**src/rtl/mem_arbiter.sv**
```systemverilog
// mem_arbiter: shares the single memory port between instruction fetch and data access.
// Data wins over fetch, fetch starvation is bounded, and hung responses time out.
module mem_arbiter #(
    parameter int unsigned DATA_STREAK = 4,
    parameter int unsigned TIMEOUT     = 255
) (
    input  logic        clk,
    input  logic        reset,
    input  logic        fetch_req,
    input  logic [31:0] fetch_addr,
    input  logic        fetch_flush,
    output logic        fetch_done,
    output logic [31:0] fetch_rdata,
    input  logic        acc_req,
    input  logic [31:0] acc_addr,
    input  logic [31:0] acc_wdata,
    input  logic [3:0]  acc_wstrb,
    output logic        acc_done,
    output logic [31:0] acc_rdata,
    output logic        bus_err,
    input  logic        mem_valid,
    input  logic [31:0] mem_rdata,
    output logic        mem_ready,
    output logic        mem_instr,
    output logic [31:0] mem_addr,
    output logic [31:0] mem_wdata,
    output logic [3:0]  mem_wstrb
);

    typedef enum logic [1:0] {
        IDLE,
        FETCH,
        ACCESS
    } state_t;

    localparam int SW = $clog2(DATA_STREAK + 1);
    localparam int TW = (TIMEOUT > 1) ? $clog2(TIMEOUT) : 1;

    localparam logic [SW-1:0] STREAK_MAX = SW'(DATA_STREAK);
    localparam logic [TW-1:0] TMO_LAST   = TW'(TIMEOUT - 1);

    state_t        state_q, state_d;
    logic [SW-1:0] streak_q, streak_d;
    logic [TW-1:0] tmo_q, tmo_d;
    logic          flush_pending_q, flush_pending_d;
    logic          bubble_q, bubble_d;

    logic fetch_ok;
    logic flush_eff;
    logic grant_acc;
    logic grant_fetch;
    logic finish;
    logic timed_out;

    assign fetch_ok  = fetch_req && !fetch_flush;
    assign flush_eff = flush_pending_q || fetch_flush;

    always_comb begin
        state_d         = state_q;
        streak_d        = streak_q;
        tmo_d           = tmo_q;
        flush_pending_d = flush_pending_q;
        bubble_d        = 1'b0;
        grant_acc       = 1'b0;
        grant_fetch     = 1'b0;
        finish          = 1'b0;
        timed_out       = 1'b0;

        unique case (state_q)
            IDLE: begin
                tmo_d           = '0;
                flush_pending_d = 1'b0;
                if (!fetch_req) begin
                    streak_d = '0;
                end
                // The cycle right after a completion never grants, so a
                // requester still showing its old req is not served twice.
                if (!bubble_q) begin
                    if (acc_req && (streak_q < STREAK_MAX || !fetch_ok)) begin
                        grant_acc = 1'b1;
                        state_d   = ACCESS;
                        if (fetch_req && streak_q < STREAK_MAX) begin
                            streak_d = streak_q + 1'b1;
                        end
                    end else if (fetch_ok) begin
                        grant_fetch = 1'b1;
                        state_d     = FETCH;
                        streak_d    = '0;
                    end
                end
            end
            FETCH, ACCESS: begin
                tmo_d = tmo_q + 1'b1;
                if (state_q == FETCH && fetch_flush) begin
                    flush_pending_d = 1'b1;
                end
                if (mem_valid) begin
                    finish = 1'b1;
                end else if (tmo_q == TMO_LAST) begin
                    finish    = 1'b1;
                    timed_out = 1'b1;
                end
                if (finish) begin
                    state_d         = IDLE;
                    bubble_d        = 1'b1;
                    flush_pending_d = 1'b0;
                end
            end
            default: begin
                state_d = IDLE;
            end
        endcase
    end

    always_ff @(posedge clk) begin
        if (reset) begin
            state_q         <= IDLE;
            streak_q        <= '0;
            tmo_q           <= '0;
            flush_pending_q <= 1'b0;
            bubble_q        <= 1'b0;
            mem_ready       <= 1'b0;
            mem_instr       <= 1'b0;
            mem_addr        <= '0;
            mem_wdata       <= '0;
            mem_wstrb       <= '0;
            fetch_done      <= 1'b0;
            fetch_rdata     <= '0;
            acc_done        <= 1'b0;
            acc_rdata       <= '0;
            bus_err         <= 1'b0;
        end else begin
            state_q         <= state_d;
            streak_q        <= streak_d;
            tmo_q           <= tmo_d;
            flush_pending_q <= flush_pending_d;
            bubble_q        <= bubble_d;
            fetch_done      <= 1'b0;
            acc_done        <= 1'b0;
            bus_err         <= 1'b0;

            if (grant_acc) begin
                mem_ready <= 1'b1;
                mem_instr <= 1'b0;
                mem_addr  <= acc_addr;
                mem_wdata <= acc_wdata;
                mem_wstrb <= acc_wstrb;
            end else if (grant_fetch) begin
                mem_ready <= 1'b1;
                mem_instr <= 1'b1;
                mem_addr  <= fetch_addr;
                mem_wdata <= '0;
                mem_wstrb <= '0;
            end

            if (finish) begin
                mem_ready <= 1'b0;
                mem_instr <= 1'b0;
                if (state_q == ACCESS) begin
                    acc_done  <= 1'b1;
                    bus_err   <= timed_out;
                    acc_rdata <= timed_out ? '0 : mem_rdata;
                end else if (!flush_eff) begin
                    // A redirected fetch still drains on the bus but is never reported.
                    fetch_done  <= 1'b1;
                    bus_err     <= timed_out;
                    fetch_rdata <= timed_out ? '0 : mem_rdata;
                end
            end
        end
    end

endmodule

```
**config.mk**
```make
export PLATFORM = asap7
export DESIGN_NAME = mem_arbiter
export DESIGN_NICKNAME = d
export VERILOG_FILES = /design/src/rtl/mem_arbiter.sv
export SDC_FILE = /design/constraint.sdc
export NUM_CORES = 1
export LEC_CHECK = 0
export CAP_MARGIN = 20
export CORE_MARGIN = 0.75
export CORE_UTILIZATION = 40
export CORNER = BC
export CTS_CLUSTER_SIZE = 10
export DETAILED_ROUTE_END_ITERATION = 8
export DONT_BUFFER_PORTS = 1
export HOLD_SLACK_MARGIN = 3.0
export MAX_ROUTING_LAYER = M5
export SYNTH_ARGS = -nofsm -noshare
export SYNTH_HDL_FRONTEND = slang
export SYNTH_SLANG_ARGS = --single-unit
```
**constraint.sdc**
```tcl
# times in ps, capacitances in fF
create_clock -name clk -period 240 [get_ports clk]
set_clock_uncertainty 10 [all_clocks]
set_input_delay 12 -clock clk [delete_from_list [all_inputs] [get_ports clk]]
set_output_delay 12 -clock clk [all_outputs]
set_load 0.5 [all_outputs]
```
==> results of run 1 <==
[kinds of logic after synthesis]
| family | Yosys count | synth area share, % |
|---|---|---|
| buf+inv | 286 | 13.59 |
| compound gates | 217 | 27.58 |
| flops | 152 | 38.52 |
| xor+xnor | 5 | 0.6970 |
| simple gates | 253 | 19.62 |
[critical path: stages, from the launching register on]
cell and delay, ps:
DFFHQNx2 47, BUFx3 18, AND4x1 25, OA31x2 30
BUFx6f 24, NAND2x1 11, BUFx2 17, AOI21x1 7
BUFx2 20
[metrics by stage]
step / area [um^2] / instances / worst slack (ps)
after CTS: 135.9 / 1226 / 3.660
after global placement: 114.8 / 989 / 15.06
final: 154.8 / 1482 / 4.032
after global routing: 154.8 / 1482 / 3.203
after floorplan: 115.1 / 913 / 34.81
after detailed placement: 114.8 / 989 / 12.54
[layout make-up]
cell class                      instances  area (um^2)  share of cell area (%)
Multi-Input combinational cell        475        55.10                   35.59
Sequential cell                       152        44.34                   28.64
Timing Repair Buffer                  484        36.29                   23.44
Inverter                              215        9.404                   6.075
Clock buffer                           23        4.739                   3.061
Tap cell                              124        3.616                   2.336
Clock inverter                          9        1.312                  0.8477
[metal layers]
layer | vias up | share of wire (%) | track usage (%)
M1 | 3866 | - | -
M2 | 5129 | 38 | 22.34
M3 | 733 | 47 | 16.61
M4 | 126 | 11 | 3.871
M5 | 0 | 3.5 | 2.714
M6 | 0 | 0 | -
M7 | - | 0 | -
[what timing repair did]
action,in CTS,in global routing
endpoints found under the hold margin,145,133
setup buffers,0,7
hold buffers,205,249
setup endpoints to repair,0,5
[cell usage in the layout, fill, tap and decap left out, drive strengths merged]
cell type	n
AO32	2
NAND3	1
OAI21	1
CKINVDC	2
AND5	1
DFFHQN	152
XNOR2	2
OA211	4
AOI21	37
AO22	32
BUF	507
AOI221	32
INV	222
AOI211	65
OA21	35
OR3	72
AO21	8
OR4	5
OR5	4
AND4	5
XOR2	3
OA31	1
AND3	43
NOR2	7
NAND2	74
AND2	41
[report_power, final]
group,internal [W],switching [W],leakage [nW]
Combinational,0.000279,0.000278,60.9
Clock,0.000581,0.000423,5.23
Sequential,0.00104,0.0000403,24.9
Total,0.00190,0.000741,91.0
[registers in the layout (all words and copies together) (netlist names), 2 cells and up]
name         count
acc_rdata       32
fetch_rdata     32
mem_addr        32
mem_wdata       32
mem_wstrb        4
state_q          2
streak_q         3
tmo_q            8
[final timing paths]
check | startpoint | endpoint | slack (ps) | depth (start not counted)
worst max register to register | state_q[0] | mem_wdata[14] | 4 | 8
worst max-delay path | state_q[0] | mem_wdata[14] | 4 | 8
worst min-delay path | fetch_addr[28] | mem_addr[28] | -44 | 3
worst min register to register | mem_addr[4] | mem_addr[4] | 31 | 1
==> flow_summary.ini, run 1 <==
[floorplan]
die_w_um = 18.46
die_h_um = 18.46
start_util_pct = 40.66
fp-row-count = 62
design.die.area_um2 = 340.7
pin_count = 275
core-area_um2 = 282.9

[grt]
grt_use_total_pct = 12.04
grt_pass1_vias = 8305
grt_overflow = 0
grt_pass1_wl_um = 4105
grt_max_degree = 139

[sta]
finalSetupTns_ps = 0
fmaxAchievable_mhz = 4238
hold_viol = 86
holdWs_ps = -43.91
finalCritPeriodShare_pct = 98.32
rsz0062_at_grt = false
slew_headroom_pct = -2.127
worstMarginPinSlew_ps = 326.8
finalCriticalPeriod_ps = 236.0
final_max_slew_viol_count = 30
setup_violations = 0

[yosys]
syn_nets = 1051
async_flop_share_pct = 0
synth_top_area_share_pct = 38.52
synth.distinct_cells = 29
synth_commonest_cells = INVx1, DFFHQNx1, NAND2x1
yosys.area.top_type = DFFHQNx1
synth_area_um2 = 115.1
synthTopCellsByArea = DFFHQNx1, AOI211x1, INVx1, AOI221x1, NAND2x1
synthMostInstantiatedCell = INVx1
syn_inst = 913
ys_seq_area_share_pct = 38.52
synth-seq-cells = 152
yosysWarnings = 1
ys.flop_type = DFFHQNx1
syn_area_per_cell_um2 = 0.1260

[final_layout]
final_util_pct = 54.71
drive_gt1_share_pct = 44.55
antennaDiodeCount = 0
n_fill_cell = 1280
syn2layout_area_growth_pct = 34.55
final_nets = 1483

[drt]
m3_length_um = 1453
drc = 0
wl_per_cell_um = 2.066
vias_per_cell = 6.649
ant_nets = 0
wl_m4_um = 333
totalWireLength_um = 3062
num_vias = 9854
m2Wirelength_um = 1168
firstDrtPassIters = 4
drt_iter0_drc = 208

[clock_tree]
clkLatencyLatePin_ps = 62
cts_tree = done
cts_buffers = 17
cts_sinks = 152
clockBufferDepth = 2
cts_max_level = 4
clk_pin_slew_ps = 12
cts_root_buffer = BUFx4

[setup_path]
critPathMaxFanout = 53
crit_required_ps = 286
startpoint_type = flip-flop
cp-end-kind = flip-flop
cp.arrival_ps = 282
worstSetupPathType = reg -> reg

[flow_run]
cap_violations = 0

[status]
violations = negative hold slack, max-slew violations
outcome = finished, violations left

[power]
p_per_area_nw_per_um2 = 17090
peakVddDrop_mv = 6.652
power.total_w = 0.002645
power.leakage_nw = 91.02

[placed_design]
dpl.hpwl_um = 1628
gp_congestion = 0.6147
port_buffers = 0

[hold_path]
hp-class = in -> reg
No activity file was read; power rests on OpenSTA's default activity.
==> run 2, diff against run 1 <==
--- a/config.mk
+++ b/config.mk
@@ -7,13 +7,14 @@
 export LEC_CHECK = 0
 export CAP_MARGIN = 20
 export CORE_MARGIN = 0.75
-export CORE_UTILIZATION = 40
+export CORE_UTILIZATION = 60
 export CORNER = BC
 export CTS_CLUSTER_SIZE = 10
 export DETAILED_ROUTE_END_ITERATION = 8
 export DONT_BUFFER_PORTS = 1
 export HOLD_SLACK_MARGIN = 3.0
 export MAX_ROUTING_LAYER = M5
+export PLACE_DENSITY = 0.78
 export SYNTH_ARGS = -nofsm -noshare
 export SYNTH_HDL_FRONTEND = slang
 export SYNTH_SLANG_ARGS = --single-unit
==> flow_summary.ini, run 2 (same netlist as run 1, synthesis figures left out) <==
[final_layout]
layout_common_cells = BUFx2, INVx1, DFFHQNx1
final_nets = 1460
antennaDiodeCount = 0
syn2layout_area_growth_pct = 32.81
finalNonFillerCells = 1437
drive_gt1_share_pct = 43.52
final_util_pct = 80.27
final_common_cell = BUFx2

[floorplan]
core-area_um2 = 190.4
pin_count = 275
die_w_um = 15.35
die_h_um = 15.35
start_util_pct = 60.44
design.die.area_um2 = 235.5
fp-row-count = 51

[drt]
ant_nets = 0
top_layer_used = M5
drt_iter0_drc = 288
totalWireLength_um = 3194
m2Wirelength_um = 1017
wl_per_cell_um = 2.223
firstDrtPassIters = 4
m3_length_um = 1578
vias_per_cell = 6.985
wl_m4_um = 439
drc = 0
num_vias = 10038

[placed_design]
dpl.hpwl_um = 1467
port_buffers = 0
dp_cells = 962
gp_congestion = 0.5977

[setup_path]
cp.arrival_ps = 278
startpoint_type = flip-flop
worstSetupPathType = reg -> reg
cp-end-kind = flip-flop
r2r-start = bubble_q
rr_worst_depth = 6
critPathMaxFanout = 71
crit_required_ps = 275
crit_start = bubble_q

[hold_path]
hp-start = fetch_addr[26]
min_path_cells = 3
hp-class = in -> reg

[sta]
holdWs_ps = -43.19
final_max_slew_viol_count = 0
worstMarginPinSlew_ps = 301.6
fmaxAchievable_mhz = 4120
finalCritPeriodShare_pct = 101.1
setup_violations = 3
finalCriticalPeriod_ps = 242.7
hold_viol = 84
slew_headroom_pct = 5.762
setup_ws_ps = -2.693

[power]
peakVddDrop_mv = 8.007
p_per_area_nw_per_um2 = 18130
power.total_w = 0.002769
power.leakage_nw = 89.48

[clock_tree]
cts_buffers = 17
cts_max_level = 4
cts_sinks = 152
clk_pin_slew_ps = 12
clkLatencyLatePin_ps = 61
cts_tree = done
clockBufferDepth = 2
cts_root_buffer = BUFx4

[status]
violations = negative hold slack, negative setup slack
outcome = finished, violations left

[grt]
grt_pass1_wl_um = 3926
grt_max_degree = 139
grt_overflow = 0
grt_pass1_vias = 8130
grt_use_total_pct = 16.72

[flow_run]
cap_violations = 0
[run 2: cell types whose count changed in the layout (fill, tap and decap cells not counted), sizes merged]
| cell | change |
|---|---|
| BUF | -18 |
| CKINVDC | -2 |
| INV | -3 |
[run 2: per-stage QoR]
stage / setup WS [ps] / setup TNS [ps] / cell area [um^2] / hold slack, ps
floorplan: 34.81 / 0 / 115.1 / 7.171
global route: -0.4791 / -0.4791 / 152.8 / -45.18
global placement: 15.23 / 0 / 113.8 / 7.362
detailed placement: 12.69 / 0 / 113.8 / 7.622
CTS: 0.03667 / 0 / 135.1 / -46.44
finish: -2.693 / -6.985 / 152.8 / -43.19
[run 2: worst paths after layout]
check	to	slack (ps)
min	mem_addr[26]	-43
max	mem_wdata[24]	-3
max reg2reg	mem_wdata[24]	-3
min reg2reg	mem_addr[5]	31
[run 2: where the power goes]
group	switching (W)	leakage [nW]	total, W	internal [W]
clock network	0.000394	6.26	0.00113	0.000738
logic	0.000283	58.4	0.000549	0.000266
registers	0.0000427	24.8	0.00109	0.00105
[run 2: timing repair]
item,in CTS,in global routing
endpoints found under the hold margin,146,123
setup buffers,0,2
hold buffers,201,240
setup endpoints to repair,0,16
[run 2: final cells by class]
type / count / area, um^2
multi-input cells: 475 / 55.10
flip-flops and latches: 152 / 44.32
fillers: 688 / 37.56
repair buffers: 461 / 34.44
inverters: 215 / 9.404
clock buffers: 28 / 6.197
well taps: 102 / 2.974
clock inverters: 4 / 0.3645
[run 2: critical path, stage by stage, from the launching register on]
cell and delay (ps):
DFFHQNx1 49, AND4x1 31, OA31x2 33, BUFx6f 31
NAND2x1 12, BUFx2 19, AOI21x1 8
[run 2: per-layer routing]
layer / vias to the layer above / GRT usage (%)
M1: 3820 / -
M2: 5167 / 29.55
M3: 888 / 24.81
M4: 163 / 4.191
M5: 0 / 4.452
M6: 0 / -
M7: - / -
